`config.mk`:
```
export PLATFORM = ihp-sg13g2
export DESIGN_NAME = tree_node_mem_arbiter
export DESIGN_NICKNAME = d
export VERILOG_FILES = /design/src/rtl/tree_mem_pkg.sv /design/src/rtl/tree_node_mem_arbiter_rr.sv /design/src/rtl/tree_node_mem_arbiter.sv
export SDC_FILE = /design/constraint.sdc
export NUM_CORES = 1
export LEC_CHECK = 0
export BUFFER_PORTS_ARGS = -buffer_cell sg13g2_buf_4
export CAP_MARGIN = 10
export CORE_MARGIN = 24
export CORE_UTILIZATION = 35
export CTS_BUF_LIST = sg13g2_buf_4 sg13g2_buf_8 sg13g2_buf_16
export CTS_CLUSTER_DIAMETER = 30
export DETAILED_ROUTE_END_ITERATION = 10
export GPL_ROUTABILITY_DRIVEN = 1
export MAX_ROUTING_LAYER = Metal4
export PLACE_DENSITY_LB_ADDON = 0.2
export SYNTH_ARGS = -nofsm -noshare
export SYNTH_HDL_FRONTEND = slang
export SYNTH_HIERARCHICAL = 1
export SYNTH_SLANG_ARGS = --single-unit
```
`constraint.sdc`:
```
create_clock -name clk -period 1.89 [get_ports clk]
set_input_delay 0 -clock clk [delete_from_list [all_inputs] [get_ports clk]]
set_output_delay 0 -clock clk [all_outputs]
set_load 0.01 [all_outputs]
```
`src/rtl/tree_mem_pkg.sv`:
```
`default_nettype none
// ============================================================================
//  Package     : tree_mem_pkg
//  Description : Shared types for the tree node memory arbiter: FSM state
//                encoding, read-return tag record and an address-width helper.
//  Revision    : 1.0 - initial release
// ============================================================================
package tree_mem_pkg;

    // Widest stage index a tag can carry (up to 256 requesting stages)
    localparam int c_STAGE_IDX_W = 8;

    typedef enum logic [1:0] {
        RUN   = 2'd0,
        DRAIN = 2'd1,
        CFG   = 2'd2
    } state_t;

    typedef struct packed {
        logic                     valid;
        logic [c_STAGE_IDX_W-1:0] stage;
    } tag_t;

    // Address width for a given depth, never narrower than one bit
    function automatic int addr_w(input int depth);
        return (depth > 1) ? $clog2(depth) : 1;
    endfunction

endpackage
`default_nettype wire

```
`src/rtl/tree_node_mem_arbiter_rr.sv`:
```
`default_nettype none
// ============================================================================
//  Module      : rr_arbiter
//  Description : Combinational round-robin selector. Picks the first eligible
//                requester at or above i_ptr, wrapping around. The pointer
//                register itself is owned by the parent.
//  Revision    : 1.0 - initial release
// ============================================================================
module rr_arbiter #(
    parameter int NUM_STAGES = 4
) (
    input  logic [NUM_STAGES-1:0]         i_eligible,
    input  logic [$clog2(NUM_STAGES)-1:0] i_ptr,
    output logic                          o_valid,
    output logic [$clog2(NUM_STAGES)-1:0] o_idx
);

    localparam int SW = $clog2(NUM_STAGES);

    logic [2*NUM_STAGES-1:0] w_rot;
    int                      w_sum;

    // Rotate the eligible vector so bit 0 is the pointer stage, then take the first set bit
    always_comb begin
        o_valid = 1'b0;
        o_idx   = '0;
        w_sum   = 0;
        w_rot   = {i_eligible, i_eligible} >> i_ptr;
        for (int k = 0; k < NUM_STAGES; k++) begin
            if (!o_valid && w_rot[k]) begin
                o_valid = 1'b1;
                w_sum   = int'(i_ptr) + k;
                if (w_sum >= NUM_STAGES) begin
                    w_sum = w_sum - NUM_STAGES;
                end
                o_idx = SW'(w_sum);
            end
        end
    end

endmodule
`default_nettype wire

```
`src/rtl/tree_node_mem_arbiter.sv`:
```
`default_nettype none
// ============================================================================
//  Module      : tree_node_mem_arbiter
//  Description : Shares one single-ported synchronous node RAM between the
//                pipeline stages. Round-robin read arbitration, tagged read
//                return with per-stage memRdy, and a configuration write port
//                that first drains every in-flight read.
//                Optional statistics counters: define TREE_MEM_STATS_EN.
//  Revision    : 1.0 - initial release
// ============================================================================
module tree_node_mem_arbiter
    import tree_mem_pkg::*;
#(
    parameter int NUM_STAGES = 4,
    parameter int NUM_NODES  = 32,
    parameter int WORD_W     = 64,
    parameter int RD_LAT     = 1
) (
    input  logic                                  clk,
    input  logic                                  rst,
    input  logic [NUM_STAGES-1:0]                 req,
    input  logic [NUM_STAGES*$clog2(NUM_NODES)-1:0] reqAddr,
    output logic [NUM_STAGES-1:0]                 memRdy,
    output logic [WORD_W-1:0]                     rdData,
    input  logic                                  cfgValid,
    input  logic [$clog2(NUM_NODES)-1:0]          cfgAddr,
    input  logic [WORD_W-1:0]                     cfgData,
    output logic                                  cfgReady,
    output logic                                  ramEn,
    output logic                                  ramWe,
    output logic [$clog2(NUM_NODES)-1:0]          ramAddr,
    output logic [WORD_W-1:0]                     ramWdata,
    input  logic [WORD_W-1:0]                     ramRdata,
    output logic                                  busy
`ifdef TREE_MEM_STATS_EN
    ,
    output logic [31:0]                           grantCount,
    output logic [31:0]                           stallCount
`endif
);

    localparam int AW = addr_w(NUM_NODES);
    localparam int SW = addr_w(NUM_STAGES);
    localparam int CW = $clog2(RD_LAT + 1) + 1;

    state_t                r_state;
    logic [SW-1:0]         r_ptr;
    logic [NUM_STAGES-1:0] r_outstanding;
    logic [CW-1:0]         r_inflight;
    tag_t                  r_tags [RD_LAT];

    logic [NUM_STAGES-1:0] w_eligible;
    logic [NUM_STAGES-1:0] w_grant_mask;
    logic [NUM_STAGES-1:0] w_ret_mask;
    logic                  w_arb_valid;
    logic                  w_grant;
    logic [SW-1:0]         w_arb_idx;
    logic [SW-1:0]         w_ptr_next;
    tag_t                  w_tail;

    // A stage with a read in flight is masked even if it keeps req high
    assign w_eligible = req & ~r_outstanding;

    rr_arbiter #(
        .NUM_STAGES (NUM_STAGES)
    ) u_arb (
        .i_eligible (w_eligible),
        .i_ptr      (r_ptr),
        .o_valid    (w_arb_valid),
        .o_idx      (w_arb_idx)
    );

    // A pending configuration request blocks new grants in the same cycle
    assign w_grant      = (r_state == RUN) && !cfgValid && w_arb_valid;
    assign w_grant_mask = w_grant ? (NUM_STAGES'(1) << w_arb_idx) : '0;
    assign w_ptr_next   = (w_arb_idx == SW'(NUM_STAGES - 1)) ? '0 : w_arb_idx + 1'b1;
    assign w_tail       = r_tags[RD_LAT-1];

    // Decode the tag leaving the pipe into a one-hot return vector
    always_comb begin
        w_ret_mask = '0;
        for (int i = 0; i < NUM_STAGES; i++) begin
            w_ret_mask[i] = w_tail.valid && (w_tail.stage == c_STAGE_IDX_W'(i));
        end
    end

    // RAM strobes follow the arbitration result or the accepted config write in the same cycle
    always_comb begin
        ramEn    = 1'b0;
        ramWe    = 1'b0;
        ramAddr  = '0;
        ramWdata = '0;
        if (w_grant) begin
            ramEn   = 1'b1;
            ramAddr = reqAddr[w_arb_idx*AW +: AW];
        end else if ((r_state == CFG) && cfgValid) begin
            ramEn    = 1'b1;
            ramWe    = 1'b1;
            ramAddr  = cfgAddr;
            ramWdata = cfgData;
        end
    end

    assign cfgReady = (r_state == CFG);
    assign busy     = (r_inflight != '0) || (r_state != RUN);

    // Control FSM, round-robin pointer, outstanding mask, in-flight count and read return
    always_ff @(posedge clk or posedge rst) begin
        if (rst) begin
            r_state       <= RUN;
            r_ptr         <= '0;
            r_outstanding <= '0;
            r_inflight    <= '0;
            memRdy        <= '0;
            rdData        <= '0;
        end else begin
            case (r_state)
                RUN:     if (cfgValid)             r_state <= DRAIN;
                DRAIN:   if (r_inflight == '0)     r_state <= CFG;
                CFG:     if (!cfgValid)            r_state <= RUN;
                default:                           r_state <= RUN;
            endcase
            if (w_grant) begin
                r_ptr <= w_ptr_next;
            end
            r_outstanding <= (r_outstanding & ~w_ret_mask) | w_grant_mask;
            memRdy        <= w_ret_mask;
            if (w_tail.valid) begin
                rdData <= ramRdata;
            end
            case ({w_grant, w_tail.valid})
                2'b10:   r_inflight <= r_inflight + 1'b1;
                2'b01:   r_inflight <= r_inflight - 1'b1;
                default: r_inflight <= r_inflight;
            endcase
        end
    end

    // Tag pipe tracks which stage owns the RAM data emerging RD_LAT cycles later
    always_ff @(posedge clk or posedge rst) begin
        if (rst) begin
            for (int i = 0; i < RD_LAT; i++) begin
                r_tags[i] <= '0;
            end
        end else begin
            r_tags[0] <= '{valid: w_grant, stage: c_STAGE_IDX_W'(w_arb_idx)};
            for (int i = 1; i < RD_LAT; i++) begin
                r_tags[i] <= r_tags[i-1];
            end
        end
    end

`ifdef TREE_MEM_STATS_EN
    logic w_stall;
    assign w_stall = (|req) && !w_grant;

    // Saturating grant and stall statistics
    always_ff @(posedge clk or posedge rst) begin
        if (rst) begin
            grantCount <= '0;
            stallCount <= '0;
        end else begin
            if (w_grant && (grantCount != '1)) begin
                grantCount <= grantCount + 1'b1;
            end
            if (w_stall && (stallCount != '1)) begin
                stallCount <= stallCount + 1'b1;
            end
        end
    end
`endif

endmodule
`default_nettype wire

```
==> impl_metrics.py, run 1 <==
metrics = {
    "setup_path": {
        "regToRegSetupSlack_ns": 0.61,
        "end_kind": "output pin",
        "worstPathCellList": "nor2b_1, nand3b_1, o21ai_1, a221oi_1, buf_2, mux4_1, a22oi_1, inv_1, buf_4",
        "rr_startpoint": "r_outstanding[3]",
        "crit_path_class": "flop to output pin",
        "path_max_fanout": 6,
        "r2r.worst_path.cells": 7,
        "rr_endpoint": "r_ptr[1]",
        "worst_ep_arrival_time_ns": 1.78,
        "worst-endpoint-required_ns": 1.89,
        "cpMaxStageDelayCell": "a221oi_1",
        "timing.critical_path.from_type": "flop",
        "cpPeakStageDelay_ns": 0.27,
    },
    "power_and_ir_drop": {
        "power_mw": 8.15,
        "power-per-cell-area_nw_per_um2": 620,
        "power_leakage_nw": 524,
        "irDropWorstVdd_uv": 9410,
    },
    "route": {
        "firstDrtPassIters": 4,
        "drt_drc_violations_left": 0,
        "drt_iter0_drc": 118,
        "route.layer.metal2.wl_microns": 11600,
        "avgViaCountPerCell": 4.97,
        "ant_nets": 0,
        "metal4RoutedLength_microns": 84,
        "routed-wl-metal3_microns": 13400,
        "detail_route.wirelength_microns": 25100,
        "wl_per_cell_microns": 34.5,
        "via_count": 3605,
    },
    "sta": {
        "setup_slack_ns": 0.107,
        "timing.slew.headroom": 0.889,
        "setup_viol_count_final": 0,
        "clock-skew-final_ns": 0.00221,
        "fin_crit_sh": 0.944,
        "maxSlewViolCount": 0,
        "achievable-frequency_mhz": 561,
        "hold_slack_ns": 0.0289,
        "hold_viol": 0,
        "finalCriticalPeriod_ns": 1.78,
        "max_fanout_violation_count": 1,
        "worst_slew_pin_slew_ns": 0.278,
    },
    "cts": {
        "root_buf_cell": "buf_8",
        "clkSlewWorstSetupHoldPaths_ns": 0.03,
        "htree_num_levels": 4,
        "cts_resized": 0,
        "clock_tree_from_tritoncts": "built",
        "worstSkewPairLatency_ns": 0.29,
        "cts_sink_cnt": 81,
        "cts_buffers": 17,
        "cts-root-to-sink-buffers": 2,
    },
    "layout": {
        "synthToLayoutAreaGrowth_pct": 95.2,
        "register_area_sq_um": 3970,
        "post_route_cells_drive_above_1_share": 0.449,
        "filler_cell_count": 791,
        "final_nets": 873,
        "layout_cells_excl_fill": 726,
        "multi_input_comb_area_sq_um": 2520,
        "diode_insertion_count_for_antenna_repair": 0,
    },
    "floorplanning": {
        "floorplan_core_area_sq_um": 18900,
        "full_die_area_sq_um": 34900,
        "starting_density_of_the_core": 0.357,
        "rows": 36,
        "width_of_the_chip_microns": 187,
        "tapCellCount": 0,
        "floorplan.die.height_microns": 187,
        "floorplan.io_pins": 301,
    },
    "place": {
        "place_congestion": 0.842,
        "placement.io_buffers": 300,
        "place.detailed.hpwl_microns": 19900,
        "pre_cts_ws_ns": 0.396,
        "total_instance_count_after_detailed_placement": 624,
    },
    "synthesis": {
        "warning_count_from_the_yosys_run": 4,
        "synthDistinctLibCells": 26,
        "synth.ff_latch_count": 81,
        "summed_instance_area_of_the_synthesized_netlist_sq_um": 6740,
        "synth.net_count": 462,
        "synth.avg_cell_area_sq_um": 22.3,
        "post_synth_inst_count": 302,
        "synth_flop_cell": "dfrbpq_1",
        "yosysSeqAreaShare": 0.589,
    },
    "global_route": {
        "grt.total_usage": 0.135,
        "globalRoute.totalOverflow": 0,
        "vias_in_the_first_global_route": 4199,
        "global_route_wire_length_before_repair_microns": 35500,
        "grt_max_degree": 17,
        "grt_antenna_before_repair": 0,
    },
    "min_path": {
        "hold_path_class": "input port to async pin",
    },
    "flow_run": {
        "max-cap-violations": 0,
    },
    "status": {
        "outcome": "finished with violations",
        "failing_checks": "max-fanout violations",
    },
}
-- per-layer routing --
layer | up-vias | global-route usage | share of wire
Metal1 | 1936 | - | -
Metal2 | 1652 | 0.214 | 0.46
Metal3 | 17 | 0.177 | 0.54
Metal4 | 0 | 0.000523 | 0.0034
Metal5 | - | - | 0
-- sequential cells by signal, summed over array words and instances, names as in the netlist --
name           flops
r_inflight         2
rdData            64
r_tags             3
r_state            2
r_ptr              2
memRdy             4
r_outstanding      4
-- power by group --
group | total [mW] | internal, mW | switching (mW)
logic | 2.54 | 1.60 | 0.933
clock network | 1.86 | 1.29 | 0.575
registers | 3.75 | 3.41 | 0.340
-- cells in the mapped netlist, drive strengths merged, types with 2 or more instances --
master	number	area [sq um]
a21oi	3	27.2
a221oi	2	29.0
a22oi	5	54.2
and2	66	599
buf	19	191
dfrbpq	81	3970
inv	11	59.9
mux2	65	1180
mux4	5	191
nand2	5	36.3
nand2b	6	54.4
nand3b	2	25.4
nor2	6	43.5
nor2b	6	58.1
o21ai	10	90.7
or4	2	29.0
xnor2	3	43.5
-- worst max-delay path by stage --
stage / start / to / slack [ns] / cells past startpoint
floorplan: rst / memRdy[0] / 0.28 / 1
global placement: r_outstanding[3] / ramAddr[3] / 0.47 / 8
detailed placement: r_outstanding[3] / ramAddr[1] / 0.40 / 9
CTS: r_outstanding[3] / ramAddr[1] / 0.07 / 9
global route: r_outstanding[3] / ramAddr[0] / -0.04 / 9
finish: r_outstanding[3] / ramAddr[1] / 0.11 / 9
-- logic make-up (layout without fill, tap and decap cells) --
family / after synthesis / in the layout / synth area share
xor gates and xnor gates: 3 / 3 / 0.00646
buffers and inverters: 30 / 454 / 0.0371
AOI/OAI and AO/OA: 20 / 20 / 0.0299
DFF: 81 / 81 / 0.589
and+or+nand+nor: 98 / 98 / 0.135
muxes: 70 / 70 / 0.203
-- per-stage QoR --
stage | setup TNS (ns) | area (sq um) | utilization
6_report | 0 | 13200 | 0.697
5_1_grt | -0.0789 | 13200 | 0.697
4_1_cts | 0 | 13100 | 0.695
3_5_place_dp | 0 | 11200 | 0.595
3_3_place_gp | 0 | 11200 | 0.595
2_1_floorplan | 0 | 6740 | -
-- area by class of cell --
type	count	area share
Timing Repair Buffer	411	0.439
Sequential cell	81	0.302
Multi-Input combinational cell	191	0.192
Clock buffer	17	0.0570
Clock inverter	15	0.00621
Inverter	11	0.00455
-- worst max-delay path: cells and delay by family, from the launching register on --
| family | cells | cell delay (ns) |
|---|---|---|
| multiplexers | 1 | 0.25 |
| AO/OA/AOI/OAI | 3 | 0.42 |
| buffers and inverters | 3 | 0.35 |
| flip-flops | 1 | 0.17 |
| AND/OR/NAND/NOR | 2 | 0.28 |
-- cells in the final DEF, fill, tap and decap left out --
master / count
a21oi_1: 3
a221oi_1: 2
a22oi_1: 5
and2_1: 66
and3_1: 1
buf_1: 39
buf_16: 16
buf_2: 5
buf_4: 302
buf_8: 1
dfrbpq_1: 81
dlygate4sd3_1: 65
inv_1: 26
mux2_1: 65
mux4_1: 5
nand2_1: 5
nand2b_1: 6
nand3_1: 1
nand3b_1: 2
nor2_1: 6
nor2b_1: 5
nor2b_2: 1
nor3_1: 1
nor4_2: 1
o21ai_1: 10
or2_1: 1
or4_1: 2
xnor2_1: 3
-- what timing repair did --
action	4_1_cts	5_1_grt
endpoints found under the hold margin	65	0
setup buffers	0	5
hold buffers	65	0
setup endpoints to repair	0	5
(Power assumes the default switching activity.)
==> run 2: changes to the inputs <==
HOLD_SLACK_MARGIN = 0.1   (was not set)
==> run 2 against run 1 <==
- the flow still finishes with violations (max-fanout violations)
- maximum frequency barely moved
- wire length rose by 0.46%
- via count fell by 0.17%
- sequential power barely moved
- first-iteration DRC count fell by 1.7%
- total power rose by 0.11%
- final cell count rose by 0.14%
- flip-flop and latch count did not move
- die area did not move
- core utilization rose by 0.087 points
- largest power group unchanged
==> impl_metrics.py, run 2 (synthesis results as in run 1) <==
metrics = {
    "layout": {
        "synthToLayoutAreaGrowth_pct": 95.4,
        "post_route_cells_drive_above_1_share": 0.448,
        "post-route-cell-area_sq_um": 13200,
        "final_nets": 874,
        "mostFrequentLayoutCells": "buf_4, dfrbpq_1, and2_1, dlygate4sd3_1, mux2_1",
        "diode_insertion_count_for_antenna_repair": 0,
        "filler_cell_count": 785,
        "mostFrequentLayoutCell": "buf_4",
        "top_register": "rdData",
        "largestRegisters": "rdData (64), memRdy (4), r_outstanding (4)",
        "largest_register_ff_count": 64,
        "layout_cells_excl_fill": 727,
        "final_core_util": 0.698,
    },
    "sta": {
        "hold_viol": 0,
        "final.setup.tns_ns": 0,
        "clock-skew-final_ns": 0.00221,
        "setup_viol_count_final": 0,
        "maxSlewViolCount": 0,
        "fin_crit_sh": 0.944,
        "finalCriticalPeriod_ns": 1.78,
        "timing.slew.headroom": 0.889,
        "worst_slew_pin_slew_ns": 0.278,
        "max_fanout_violation_count": 1,
        "achievable-frequency_mhz": 561,
        "hold_slack_ns": 0.182,
    },
    "cts": {
        "cts_sink_cnt": 81,
        "root_buf_cell": "buf_8",
        "worstSkewPairLatency_ns": 0.29,
        "clock_tree_from_tritoncts": "built",
        "cts_resized": 0,
        "clkSlewWorstSetupHoldPaths_ns": 0.03,
        "cts_buffers": 17,
        "htree_num_levels": 4,
        "cts-root-to-sink-buffers": 2,
    },
    "floorplanning": {
        "floorplan.io_pins": 301,
        "tapCellCount": 0,
        "starting_density_of_the_core": 0.357,
        "width_of_the_chip_microns": 187,
        "floorplan.die.height_microns": 187,
        "floorplan_core_area_sq_um": 18900,
        "rows": 36,
        "full_die_area_sq_um": 34900,
    },
    "route": {
        "wl_per_cell_microns": 34.6,
        "route.layer.metal2.wl_microns": 11700,
        "drt_iter0_drc": 116,
        "avgViaCountPerCell": 4.95,
        "detail_route.wirelength_microns": 25200,
        "metal4RoutedLength_microns": 67,
        "via_count": 3599,
        "ant_nets": 0,
        "drt_drc_violations_left": 0,
        "firstDrtPassIters": 4,
        "routed-wl-metal3_microns": 13400,
    },
    "place": {
        "total_instance_count_after_detailed_placement": 624,
        "place_congestion": 0.842,
        "placed_inst_area_sq_um": 11200,
        "placement.io_buffers": 300,
        "place.detailed.hpwl_microns": 19900,
    },
    "setup_path": {
        "crit_buf_inv": 3,
        "rr_startpoint": "r_outstanding[3]",
        "end_kind": "output pin",
        "r2r.worst_path.cells": 7,
        "category_of_cells_accounting_for_the_largest_share_of_critical_path_delay": "compound AO/OA/AOI/OAI gates",
        "worstPathCellList": "nor2b_1, nand3b_1, o21ai_1, a221oi_1, buf_2, mux4_1, a22oi_1, inv_1, buf_4",
        "crit_path_class": "flop to output pin",
        "path_max_fanout": 6,
        "cpMaxStageDelayCell": "a221oi_1",
        "timing.critical_path.from_type": "flop",
        "cpPeakStageDelay_ns": 0.27,
        "regToRegSetupSlack_ns": 0.61,
        "worst_ep_arrival_time_ns": 1.78,
        "worst-endpoint-required_ns": 1.89,
        "rr_endpoint": "r_ptr[1]",
    },
    "min_path": {
        "timing.hold.worst_path_depth": 5,
        "hold_path_startpoint": "req[2]",
        "min_to": "r_tags[1]",
        "hold_path_class": "input port to flop",
    },
    "global_route": {
        "global_route_wire_length_before_repair_microns": 35400,
        "grt_max_degree": 17,
        "globalRoute.totalOverflow": 0,
        "vias_in_the_first_global_route": 4181,
        "grt_antenna_before_repair": 0,
        "grt.total_usage": 0.135,
    },
    "power_and_ir_drop": {
        "total_switching_power_mw": 1.86,
        "combPwrFrac": 0.311,
        "p_int_mw": 6.30,
        "sw_frac_of_total": 0.227,
        "power-per-cell-area_nw_per_um2": 619,
        "irDropWorstVdd_uv": 6630,
        "share_seq_of_total_power": 0.460,
        "clockPowerShare": 0.229,
        "power_leakage_nw": 524,
    },
    "status": {
        "outcome": "finished with violations",
        "failing_checks": "max-fanout violations",
    },
    "flow_run": {
        "max-cap-violations": 0,
    },
}
[run 2: changes by cell type in the layout (fill, tap and decap cells not counted)]
cell / previous run / this run
dlygate4sd3_1: 65 / 66
[run 2: repair_timing]
item / in CTS / in global routing
setup buffers: 0 / 5
setup endpoints to repair: 0 / 5
hold endpoints to repair: 71 / 0
hold buffers: 66 / 0
[run 2: metal layers]
metal,up-vias,GRT usage,part of all wire
Metal1,1939,-,-
Metal2,1637,0.216,0.46
Metal3,23,0.177,0.53
Metal4,0,0,0.0027
Metal5,-,-,0
[run 2: power groups by stage]
stage               registers, mW  logic, mW  clock network (mW)
floorplan                    3.80      0.907                   0
global placement             3.72       2.39                   0
detailed placement           3.74       2.41                   0
CTS                          3.73       2.52                1.88
global route                 3.82       2.70                1.97
finish                       3.75       2.54                1.86
[run 2: worst min-delay path, cell delays in order]
cell	delay [ns]
buf_4	0.06
nor2b_1	0.10
nor2_1	0.07
a221oi_1	0.08
buf_1	0.12
[run 2: how the worst max path moves through the flow]
stage	depth (start not counted)	to	startpoint	slack (ns)
final	9	ramAddr[1]	r_outstanding[3]	0.11
after global routing	9	ramAddr[0]	r_outstanding[3]	-0.04
after CTS	9	ramAddr[1]	r_outstanding[3]	0.07
after detailed placement	9	ramAddr[1]	r_outstanding[3]	0.40
after global placement	8	ramAddr[3]	r_outstanding[3]	0.47
after floorplan	1	memRdy[0]	rst	0.28
[run 2: through the flow]
step	power [mW]	setup slack (ns)
floorplan	4.71	0.278
global placement	6.11	0.471
detailed placement	6.15	0.396
CTS	8.13	0.0707
global route	8.49	-0.0372
finish	8.16	0.106
[run 2: final cells by class]
cell class,instances,area (sq um),area share
multi-input cells,191,2520,0.191
clock inverters,15,81.6,0.00620
repair buffers,412,5790,0.440
inverters,11,59.9,0.00455
flip-flops and latches,81,3970,0.301
clock buffers,17,749,0.0569
